--- src/rtl/fcfs_arbiter_param_if.sv ---
// Request/grant bundle between the bus masters and the FCFS arbiter.
// The arbiter side uses the slave modport, the requesting side the master modport.
interface fcfs_arbiter_param_if #(
  parameter int N_REQ = 4
) ();
  localparam int IDW  = $clog2(N_REQ);
  localparam int CNTW = $clog2(N_REQ + 1);

  logic [N_REQ-1:0] req;
  logic [N_REQ-1:0] gnt;
  logic             gnt_valid;
  logic [IDW-1:0]   gnt_id;
  logic [CNTW-1:0]  queue_count;
  logic             timeout;

  modport master (
    output req,
    input  gnt,
    input  gnt_valid,
    input  gnt_id,
    input  queue_count,
    input  timeout
  );

  modport slave (
    input  req,
    output gnt,
    output gnt_valid,
    output gnt_id,
    output queue_count,
    output timeout
  );
endinterface

--- src/rtl/fcfs_arbiter_param.sv ---
// First-come-first-served arbiter for N_REQ requesters.
// Rising requests are queued in arrival order (ascending index on ties) and
// granted from the queue head. Optional hold timeout preempts the owner and
// sends it to the back of the queue.
//
//  state   | meaning
//  S_IDLE  | no grant; pop queue head each cycle, grant it if still requesting
//  S_GRANT | one requester owns the resource; watch for release or timeout
module fcfs_arbiter_param #(
  parameter int  N_REQ    = 4,
  parameter int  MAX_HOLD = 0,
  localparam int IDW      = $clog2(N_REQ)
) (
  input  logic                 clk,
  input  logic                 resetn,
  fcfs_arbiter_param_if.slave  bus
);

  localparam int CNTW = $clog2(N_REQ + 1);
  // Hold counter needs to reach MAX_HOLD; at least one bit even when disabled.
  localparam int HW   = $clog2(MAX_HOLD + 2);
  localparam logic [HW-1:0]  HOLD_MAX  = HW'(MAX_HOLD);
  localparam logic [IDW-1:0] LAST_SLOT = IDW'(N_REQ - 1);

  typedef enum logic {S_IDLE, S_GRANT} state_t;

  state_t           r_state;
  logic [N_REQ-1:0] r_gnt;
  logic             r_gnt_valid;
  logic [IDW-1:0]   r_gnt_id;
  logic             r_timeout;
  logic [HW-1:0]    r_hold;

  logic [IDW-1:0]   r_q [N_REQ];
  logic [IDW-1:0]   r_head;
  logic [IDW-1:0]   r_tail;
  logic [CNTW-1:0]  r_count;
  logic [N_REQ-1:0] r_pending;
  logic [N_REQ-1:0] r_req_q;

  logic [N_REQ-1:0] w_arrive;
  logic [IDW-1:0]   w_head_id;
  logic             w_q_nonempty;
  logic             w_owner_req;
  logic             w_release;
  logic             w_expire;
  logic             w_pop;
  logic             w_head_live;
  logic             w_requeue;
  logic [N_REQ-1:0] w_pop_mask;
  logic [N_REQ-1:0] w_requeue_mask;
  logic [IDW-1:0]   w_q_next [N_REQ];
  logic [IDW-1:0]   w_tail_next;
  logic [CNTW-1:0]  w_push_cnt;

  function automatic logic [IDW-1:0] slot_inc(input logic [IDW-1:0] p);
    return (p == LAST_SLOT) ? '0 : p + 1'b1;
  endfunction

  // A new arrival is a fresh rising edge from a requester that is neither
  // queued nor currently owning the resource.
  assign w_arrive     = bus.req & ~r_req_q & ~r_pending & ~r_gnt;
  assign w_head_id    = r_q[r_head];
  assign w_q_nonempty = (r_count != '0);
  assign w_owner_req  = |(bus.req & r_gnt);
  assign w_release    = (r_state == S_GRANT) && !w_owner_req;
  assign w_expire     = (MAX_HOLD > 0) && (r_state == S_GRANT) && w_owner_req &&
                        (r_hold == HOLD_MAX);
  assign w_pop        = w_q_nonempty && ((r_state == S_IDLE) || w_release || w_expire);
  assign w_head_live  = bus.req[w_head_id];
  // With an empty queue a timed-out owner is simply re-granted, not queued.
  assign w_requeue    = w_expire && w_q_nonempty;
  assign w_pop_mask     = w_pop ? (N_REQ'(1) << w_head_id) : '0;
  assign w_requeue_mask = w_requeue ? r_gnt : '0;

  // Tail writes: same-edge arrivals in ascending index, then the preempted owner.
  always_comb begin
    w_q_next    = r_q;
    w_tail_next = r_tail;
    w_push_cnt  = '0;
    for (int i = 0; i < N_REQ; i++) begin
      if (w_arrive[i]) begin
        w_q_next[w_tail_next] = IDW'(i);
        w_tail_next           = slot_inc(w_tail_next);
        w_push_cnt            = w_push_cnt + 1'b1;
      end
    end
    if (w_requeue) begin
      w_q_next[w_tail_next] = r_gnt_id;
      w_tail_next           = slot_inc(w_tail_next);
      w_push_cnt            = w_push_cnt + 1'b1;
    end
  end

  // Arrival-order queue, pending flags and request history.
  // History resets high so a request held through reset needs a fresh rising edge.
  always_ff @(posedge clk or negedge resetn) begin
    if (!resetn) begin
      r_q       <= '{default: '0};
      r_head    <= '0;
      r_tail    <= '0;
      r_count   <= '0;
      r_pending <= '0;
      r_req_q   <= '1;
    end else begin
      r_q       <= w_q_next;
      r_tail    <= w_tail_next;
      if (w_pop) begin
        r_head <= slot_inc(r_head);
      end
      r_count   <= r_count + w_push_cnt - CNTW'(w_pop);
      r_pending <= (r_pending & ~w_pop_mask) | w_arrive | w_requeue_mask;
      r_req_q   <= bus.req;
    end
  end

  // Grant state machine; all grant outputs are registered here together.
  always_ff @(posedge clk or negedge resetn) begin
    if (!resetn) begin
      r_state     <= S_IDLE;
      r_gnt       <= '0;
      r_gnt_valid <= 1'b0;
      r_gnt_id    <= '0;
      r_hold      <= '0;
      r_timeout   <= 1'b0;
    end else begin
      r_timeout <= 1'b0;
      case (r_state)
        S_IDLE: begin
          if (w_pop && w_head_live) begin
            r_state     <= S_GRANT;
            r_gnt       <= w_pop_mask;
            r_gnt_valid <= 1'b1;
            r_gnt_id    <= w_head_id;
            r_hold      <= HW'(1);
          end
        end
        S_GRANT: begin
          if (w_release || w_requeue) begin
            // Owner leaves: hand over to a live head at the same edge, else go idle.
            r_timeout <= w_requeue;
            if (w_pop && w_head_live) begin
              r_gnt    <= w_pop_mask;
              r_gnt_id <= w_head_id;
              r_hold   <= HW'(1);
            end else begin
              r_state     <= S_IDLE;
              r_gnt       <= '0;
              r_gnt_valid <= 1'b0;
              r_gnt_id    <= '0;
              r_hold      <= '0;
            end
          end else if (w_expire) begin
            // Nobody waiting: owner keeps the grant with a fresh hold window.
            r_timeout <= 1'b1;
            r_hold    <= HW'(1);
          end else if ((MAX_HOLD > 0) && (r_hold != HOLD_MAX)) begin
            r_hold <= r_hold + 1'b1;
          end
        end
        default: r_state <= S_IDLE;
      endcase
    end
  end

  assign bus.gnt         = r_gnt;
  assign bus.gnt_valid   = r_gnt_valid;
  assign bus.gnt_id      = r_gnt_id;
  assign bus.queue_count = r_count;
  assign bus.timeout     = r_timeout;

endmodule

--- src/flat_wrapper.sv ---
// flat-port wrapper written by rule: the top's interface ports become plain ports
module fcfs_arbiter_param_flat 
#(
  parameter int  N_REQ    = 4,
  parameter int  MAX_HOLD = 0,
  localparam int IDW      = $clog2(N_REQ)
)
  (clk, resetn, bus_req, bus_gnt, bus_gnt_valid, bus_gnt_id, bus_queue_count, bus_timeout);
  fcfs_arbiter_param_if #(.N_REQ(N_REQ)) bus_i ();
  input  logic clk;
  input  logic resetn;
  input wire logic [$bits(bus_i.req)-1:0] bus_req;
  output wire logic [$bits(bus_i.gnt)-1:0] bus_gnt;
  output wire logic [$bits(bus_i.gnt_valid)-1:0] bus_gnt_valid;
  output wire logic [$bits(bus_i.gnt_id)-1:0] bus_gnt_id;
  output wire logic [$bits(bus_i.queue_count)-1:0] bus_queue_count;
  output wire logic [$bits(bus_i.timeout)-1:0] bus_timeout;
  assign bus_i.req = bus_req;
  assign bus_gnt = bus_i.gnt;
  assign bus_gnt_valid = bus_i.gnt_valid;
  assign bus_gnt_id = bus_i.gnt_id;
  assign bus_queue_count = bus_i.queue_count;
  assign bus_timeout = bus_i.timeout;
  fcfs_arbiter_param #(.N_REQ(N_REQ), .MAX_HOLD(MAX_HOLD)) u_core (.clk(clk), .resetn(resetn), .bus(bus_i));
endmodule
--- config.mk ---
export PLATFORM = asap7
export DESIGN_NAME = fcfs_arbiter_param_flat
export DESIGN_NICKNAME = d
export VERILOG_FILES = /design/src/rtl/fcfs_arbiter_param_if.sv /design/src/rtl/fcfs_arbiter_param.sv /design/src/flat_wrapper.sv
export SDC_FILE = /design/constraint.sdc
export NUM_CORES = 1
export LEC_CHECK = 0
export BUFFER_PORTS_ARGS = -buffer_cell BUFx4_ASAP7_75t_R
export CAP_MARGIN = 20
export CORE_UTILIZATION = 45
export CORNER = BC
export CTS_CLUSTER_SIZE = 20
export DETAILED_ROUTE_END_ITERATION = 7
export SLEW_MARGIN = 20
export SYNTH_ARGS = -nofsm -noshare
export SYNTH_HDL_FRONTEND = slang
export SYNTH_SLANG_ARGS = --single-unit
--- constraint.sdc ---
# times in ps, capacitances in fF
create_clock -name clk -period 745 [get_ports clk]
set_input_delay 149 -clock clk [delete_from_list [all_inputs] [get_ports clk]]
set_output_delay 149 -clock clk [all_outputs]
set_load 2 [all_outputs]
==> results of run 1 <==
## synth_stat cells (3+ instances only)
cell | n | area (um2)
OA211x2 | 10 | 1.17
OR3x1 | 16 | 1.40
AND2x2 | 15 | 1.31
MAJx2 | 3 | 0.394
BUFx2 | 7 | 0.510
NAND2x1 | 9 | 0.787
OA21x2 | 5 | 0.510
NOR2x1 | 6 | 0.525
OR2x2 | 8 | 0.700
AO22x1 | 5 | 0.656
AND3x1 | 9 | 0.787
INVx1 | 27 | 1.18
DFFASRHQNx1 | 31 | 11.8
BUFx3 | 5 | 0.437
AOI21x1 | 4 | 0.467
AO21x1 | 31 | 2.71
XOR2x2 | 5 | 0.802
XNOR2x2 | 7 | 1.12
OAI21x1 | 5 | 0.583
AND4x1 | 9 | 0.919
## state kept, by name, summed over array words and instances, names as in the netlist
register,count
u_core.r_pending,4
u_core.r_state,1
u_core.r_req_q,4
u_core.bus.queue_count,3
u_core.bus.gnt_valid,1
u_core.r_head,2
u_core.bus.gnt,4
u_core.r_q,8
u_core.bus.gnt_id,2
u_core.r_tail,2
## power by group
group | internal, mW | total, mW | switching, mW
clock | 0.0206 | 0.0437 | 0.0230
sequential | 0.101 | 0.135 | 0.0339
combinational | 0.166 | 0.310 | 0.144
total | 0.288 | 0.488 | 0.201
## worst max-delay path: stages
cell and delay [ps]:
BUFx4 17, AND4x1 70, NAND2x1 35, OR3x1 29
OA211x2 28, XNOR2x2 20, FAx1 16, XOR2x2 29
XNOR2x2 20
## per-stage QoR
step / hold slack, ps / instance area [um2] / utilization, % / setup WS (ps)
2_1_floorplan: 47.4 / 33.6 / - / 385
3_3_place_gp: 49.0 / 35.6 / 50.5 / 318
3_5_place_dp: 49.4 / 35.6 / 50.5 / 315
4_1_cts: 50.1 / 36.3 / 51.6 / 355
5_1_grt: 50.9 / 36.3 / 51.6 / 347
6_report: 49.9 / 36.3 / 51.6 / 353
## metal layers
layer | vias to the layer above | part of all wire [%]
M6 | 0 | 0
M3 | 110 | 46
M2 | 1250 | 43
M7 | - | 0
M5 | 0 | 2.6
M1 | 874 | -
M4 | 21 | 7.6
## final timing paths
path                                                  end  cells past startpoint
worst max-delay path            u_core.bus.queue_count[2]                      9
worst min-delay path                  u_core.r_pending[3]                      2
worst max register to register  u_core.bus.queue_count[2]                      8
worst min register to register        u_core.r_pending[3]                      2
max in group asynchronous               u_core.r_req_q[1]                      1
min in group asynchronous               u_core.bus.gnt[3]                      1
## area by class of cell
class	count	area (um2)	share of cell area, %
inverter	27	1.18	3.25
clock buffer	7	0.671	1.85
tap	62	1.81	4.97
sequential	31	11.8	32.3
clock inverter	1	0.0875	0.241
multi-input combinational	167	17.9	49.3
timing repair buffer	15	1.53	4.21
tie	32	1.40	3.85
## cell families (layout without fill, tap and decap cells)
logic type	count (synthesis)	in the layout	synth area share, %
AOI/OAI and AO/OA	72	72	24.8
adders and majority gates	4	4	1.85
buffers and inverters	42	50	7.86
and+or+nand+nor	78	78	22.3
DFF	31	31	36.4
other	2	32	0.271
xor gates and xnor gates	13	13	6.50
==> flow_metrics.tcl, run 1 <==
set metrics [dict create \
    ys_seq_area_share_pct 36.4 \
    syn_area_um2 32.3 \
    busiest_layer "M2" \
    coreArea_um2 70.5 \
    rsz0062_at_grt "no" \
    holdCritStartpoint "u_core.r_pending[3]" \
    max_cap_viol_count 0 \
    grt_first_pass_wirelength_um 966 \
    cts_resized 0 \
    ff2ff_setup_slack_ps 433 \
    postCtsHoldBufs 0 \
    synth_cells 242 \
    track_usage_pct 6.87 \
    required_ps 770 \
    io_buffers 15 \
    fmax_mhz 2550 \
    cts_setup_buffers 0 \
    hold_viol 0 \
    tns_ps 0 \
    status "finished clean" \
    layout_common_cells "AO21x1, DFFASRHQNx1, TIEHIx1, INVx1, OR3x1" \
    critical_path.endpoint_type "register" \
    antenna_cells 0 \
    critPathKind "input port to register" \
    die_x_um 10.5 \
    numClockSinks 31 \
    finalMaxSlewViolations 0 \
    ant_nets 0 \
    synthToLayoutAreaGrowth_pct 12.5 \
    drtIter0Drc 53 \
    synth.avg_cell_area_um2 0.133 \
    setup_viol 0 \
    tritoncts "done" \
    worstMarginPinSlew_ps 131 \
    reg2reg_from "u_core.r_pending[0]" \
    drt-pass1-iter-count 4 \
    async_flop_share_pct 100 \
    p_per_area_nw_per_um2 13400 \
    startpoint_type "input port" \
    wl_m2_um 263 \
    cts-root-buf "BUFx2" \
    cts_max_path_buffers 2 \
    gr-usage-m2_pct 18.0 \
    path_clk_slew_ps 23 \
    drc_errors 0 \
    rows 31 \
    skew_ps 3.36 \
    dp_cells 334 \
    cp_max_fo 19 \
    via_per_inst 6.59 \
    layout-drive-gt1-share_pct 30.4 \
    grt_max_degree 32 \
    final_cells 342 \
    die_area_um2 110 \
    synth-seq-cells 31 \
    fin_crit_sh_pct 52.7 \
    ys.flop_type "DFFASRHQNx1" \
    ir_drop_mv 2.27 \
    synth.distinct_cells 39 \
    routed_wl_um 606 \
    io_pins 17 \
    m4_length_um 46 \
    cts_made_buffers 5 \
    wl_per_cell_um 1.77 \
    initial_utilization_pct 45.8 \
    power.leakage_nw 19.8 \
    use_m4_pct 1.69 \
    nFillCells 397 \
    fin_crit_ps 392 \
    m3_usage_pct 12.0 \
    grt_pass1_vias 1949 \
    gp_congestion 0.542 \
    die_h_um 10.5 \
    total_power_mw 0.488 \
    overflow 0 \
    cp.arrival_ps 417 \
    cts_htree_levels 2 \
    vias 2255 \
    min_path_type "register to register" \
    synth_warnings 1 \
    startpoint "bus_req[0]" \
    nNetsFinal 286 \
    m3_length_um 280 \
    slew_headroom_pct 59.0 \
    clk-insertion-delay-late_ps 38 \
    dp_hpwl_um 450 \
]
No activity file was read; power rests on OpenSTA's default activity.
==> run 2, diff against run 1 <==
PLACE_DENSITY = 0.67   (was not set)
clock period = 335 ps   (was 745 ps; I/O delays follow)
==> flow_metrics.tcl, run 2 (same netlist as run 1, synthesis figures left out) <==
set metrics [dict create \
    switching_share_pct 41.3 \
    drc_errors 0 \
    fin_crit_sh_pct 76.4 \
    p_comb_share_pct 65.3 \
    routed_wl_um 615 \
    path_clk_slew_ps 27 \
    power.switching_mw 0.454 \
    worstReg2RegEnd "u_core.bus.queue_count[2]" \
    pwr-share-seq_pct 25.6 \
    cts_resized 0 \
    coreArea_um2 70.5 \
    postCtsHoldBufs 0 \
    worstMarginPinSlew_ps 95.2 \
    io_pins 17 \
    nNetsFinal 294 \
    hold_viol 0 \
    antenna_cells 0 \
    pwr-share-clk_pct 9.0 \
    drtIter0Drc 58 \
    layout_common_cells "AO21x1, DFFASRHQNx1, TIEHIx1, INVx1, OR3x1" \
    dp_hpwl_um 456 \
    die_area_um2 110 \
    gp_congestion 0.547 \
    setup_ws_ps 79.0 \
    fmax_mhz 3910 \
    io_buffers 15 \
    rows 31 \
    grt_max_degree 32 \
    tritoncts "done" \
    power.leakage_nw 20.5 \
    finalMaxSlewViolations 0 \
    track_usage_pct 7.03 \
    dp_slack_ps 38.9 \
    via_per_inst 6.71 \
    cts_made_buffers 5 \
    cts_max_path_buffers 2 \
    slew_headroom_pct 70.2 \
    cts_setup_buffers 0 \
    skew_ps 3.97 \
    crit_path_end "u_core.bus.queue_count[2]" \
    cts_htree_levels 2 \
    grt_first_pass_wirelength_um 992 \
    status "finished clean" \
    p_int_mw 0.645 \
    ir_drop_mv 5.89 \
    fin_crit_ps 256 \
    die_x_um 10.5 \
    reg2regPathDepth 8 \
    wl_per_cell_um 1.76 \
    die_h_um 10.5 \
    cp.arrival_ps 280 \
    vias 2348 \
    required_ps 359 \
    p_per_area_nw_per_um2 29700 \
    clk-insertion-delay-late_ps 39 \
    rsz0062_at_grt "no" \
    numClockSinks 31 \
    critPathKind "input port to register" \
    ff2ff_setup_slack_ps 81 \
    drt-pass1-iter-count 5 \
    reg2reg_from "u_core.r_pending[0]" \
    grt_pass1_vias 2012 \
    min_path_type "input port to register" \
    max_cap_viol_count 0 \
    overflow 0 \
    setup_viol 0 \
    synthToLayoutAreaGrowth_pct 14.8 \
    initial_utilization_pct 45.8 \
    largest_reg_flops 8 \
    top_register "u_core.r_q" \
    startpoint_type "input port" \
    startpoint "bus_req[0]" \
    tns_ps 0 \
    layout-drive-gt1-share_pct 32.3 \
    cts-root-buf "BUFx2" \
    ant_nets 0 \
    cp_max_fo 8 \
    critical_path.endpoint_type "register" \
]
## run 2: worst min-delay path by stage
stage | cells after the start | from | endpoint | slack (ps)
floorplan | 0 | resetn | u_core.r_req_q[0] | 41
global placement | 2 | u_core.r_pending[3] | u_core.r_pending[3] | 49
detailed placement | 2 | u_core.r_pending[3] | u_core.r_pending[3] | 49
CTS | 1 | bus_req[1] | u_core.r_req_q[1] | 30
global route | 1 | bus_req[1] | u_core.r_req_q[1] | 28
finish | 1 | bus_req[1] | u_core.r_req_q[1] | 30
## run 2: worst max-delay path, stage by stage
cell and delay, ps:
BUFx4 17, AND4x1 42, NAND2x1 13, OR3x1 25, OA211x2 28, XNOR2x2 20, FAx1 17, XOR2x2 29
XNOR2x2 20
## run 2: per-stage QoR
| step | power, mW | util [%] | hold slack (ps) | area, um2 | instances |
|---|---|---|---|---|---|
| global route | 1.14 | 52.6 | 27.6 | 37.1 | 350 |
| detailed placement | 1.00 | 51.5 | 49.4 | 36.3 | 342 |
| floorplan | 0.916 | - | 41.2 | 33.6 | 272 |
| global placement | 1.00 | 51.5 | 48.9 | 36.3 | 342 |
| CTS | 1.10 | 52.6 | 29.6 | 37.1 | 350 |
| finish | 1.10 | 52.6 | 30.4 | 37.1 | 350 |
## run 2: final cells by class
class	count	area, um2
Clock buffer	6	0.598
Clock inverter	2	0.175
Fill cell	378	33.4
Inverter	27	1.18
Multi-Input combinational cell	167	17.9
Sequential cell	31	11.8
Tap cell	62	1.81
Tie cell	32	1.40
Timing Repair Buffer	23	2.23
## run 2: power groups by stage
stage / Sequential, mW / Clock, mW / Combinational [mW]
CTS: 0.282 / 0.101 / 0.718
global placement: 0.287 / 0 / 0.714
global route: 0.286 / 0.106 / 0.747
detailed placement: 0.286 / 0 / 0.716
finish: 0.282 / 0.0995 / 0.718
floorplan: 0.268 / 0 / 0.648
## run 2: routing by layer
layer | up-vias | wire (um) | global-route usage, %
M3 | 138 | 283 | 12.6
M5 | 0 | 13 | 1.61
M2 | 1307 | 260 | 18.7
M6 | 0 | 0 | 0
M1 | 889 | - | -
M4 | 14 | 57 | 1.58
M7 | - | 0 | 0
==> run 3, diff against run 2 <==
PLACE_DENSITY = not set   (was 0.67)
clock period = 270 ps   (was 335 ps; I/O delays follow)
==> flow_metrics.tcl, run 3 (same netlist as run 1, synthesis figures left out) <==
set metrics [dict create \
    status "finished clean" \
    largest_reg_flops 8 \
    total_power_mw 1.39 \
    dp_cells 353 \
    required_ps 294 \
    finalMaxSlewViolations 0 \
    cts_htree_levels 2 \
    critical_path.endpoint_type "register" \
    layout_common_cells "AO21x1, DFFASRHQNx1, TIEHIx1, INVx1, BUFx3" \
    cts_made_buffers 5 \
    vias 2372 \
    ir_drop_mv 6.54 \
    critPathTopFamily "simple AND/OR/NAND/NOR gates" \
    hold_viol 0 \
    rows 31 \
    worstMarginPinSlew_ps 84.1 \
    antenna_cells 0 \
    fin_crit_ps 247 \
    io_buffers 15 \
    worst_path_largest_cell_delay_ps 46 \
    cp.arrival_ps 272 \
    grt_first_pass_wirelength_um 1020 \
    drt-pass1-iter-count 3 \
    drc_errors 0 \
    ant_nets 0 \
    die_h_um 10.5 \
    setup_viol 0 \
    slew_headroom_pct 73.7 \
    tns_ps 0 \
    tritoncts "done" \
    cts-root-buf "BUFx2" \
    busiest_layer "M2" \
    gp_congestion 0.544 \
    die_x_um 10.5 \
    synthToLayoutAreaGrowth_pct 17.8 \
    cp_max_fo 6 \
    overflow 0 \
    critPathKind "register to register" \
    top_register "u_core.r_q" \
    cts_setup_buffers 0 \
    rsz0062_at_grt "no" \
    slowest_stage "DFFASRHQNx1" \
    initial_utilization_pct 45.8 \
    ff2ff_setup_slack_ps 23 \
    routed_wl_um 642 \
    io_pins 17 \
    fin_crit_sh_pct 91.6 \
    die_area_um2 110 \
    track_usage_pct 7.31 \
    crit_top_cell "XNOR2x2" \
    clk-insertion-delay-late_ps 38 \
    crit_chain "AND4x1, NAND2x1, OR3x1, OA211x2, XNOR2x2, FAx1, XOR2x2, XNOR2x2" \
    final_cells 361 \
    use_m4_pct 1.91 \
    numClockSinks 31 \
    skew_ps 3.41 \
    nNetsFinal 305 \
    cts_max_path_buffers 2 \
    dp_hpwl_um 483 \
    grt_pass1_vias 2184 \
    max_cap_viol_count 0 \
    startpoint_type "register" \
    m3_usage_pct 13.9 \
    cp_num_buf_inv 0 \
    power.leakage_nw 21.5 \
    layout-drive-gt1-share_pct 34.8 \
    wl_per_cell_um 1.78 \
    min_path_type "input port to register" \
    fmax_mhz 4040 \
    drtIter0Drc 59 \
    grt_max_degree 32 \
    gr-usage-m2_pct 18.0 \
    via_per_inst 6.57 \
    path_clk_slew_ps 23 \
    p_per_area_nw_per_um2 36400 \
    postCtsHoldBufs 0 \
    cts_resized 0 \
    coreArea_um2 70.5 \
]
## run 3: changes by cell type in the layout (fill, tap and decap cells not counted), sizes merged
cell  delta
BUF     +13
INV      -2
## run 3: through the flow
stage	utilization [%]	hold slack, ps	setup WS [ps]	area, um2
CTS	54.0	20.2	21.9	38.1
finish	54.0	20.6	22.7	38.1
global route	54.0	18.6	15.0	38.1
floorplan	-	28.2	5.40	33.6
detailed placement	52.9	49.5	-1.24	37.3
global placement	52.9	48.9	2.34	37.3
## run 3: final timing paths
| path | from | end | depth (start not counted) |
|---|---|---|---|
| hold reg to reg | u_core.r_pending[0] | u_core.r_pending[0] | 2 |
| hold / removal | bus_req[2] | u_core.r_req_q[2] | 1 |
| setup reg to reg | u_core.bus.gnt[0] | u_core.bus.queue_count[2] | 8 |
| min in group asynchronous | resetn | u_core.bus.gnt_id[0] | 1 |
| setup / recovery | u_core.bus.gnt[0] | u_core.bus.queue_count[2] | 8 |
| max in group asynchronous | resetn | u_core.r_req_q[1] | 1 |
## run 3: cell type report
cell class	count	area, um2
Clock buffer	8	0.744
Fill cell	393	32.5
Inverter	27	1.18
Multi-Input combinational cell	167	17.9
Sequential cell	31	11.8
Tap cell	62	1.81
Tie cell	32	1.40
Timing Repair Buffer	34	3.25
## run 3: report_power, final
group,internal [mW],switching (mW)
combinational,0.489,0.437
clock,0.0591,0.0597
sequential,0.278,0.0635
total,0.826,0.560
## run 3: routing by layer
metal	up-vias	wire length (um)	part of all wire, %
M1	912	-	-
M2	1330	281	44
M3	113	296	46
M4	17	46	7.2
M5	0	16	2.5
M6	0	0	0
M7	-	0	0
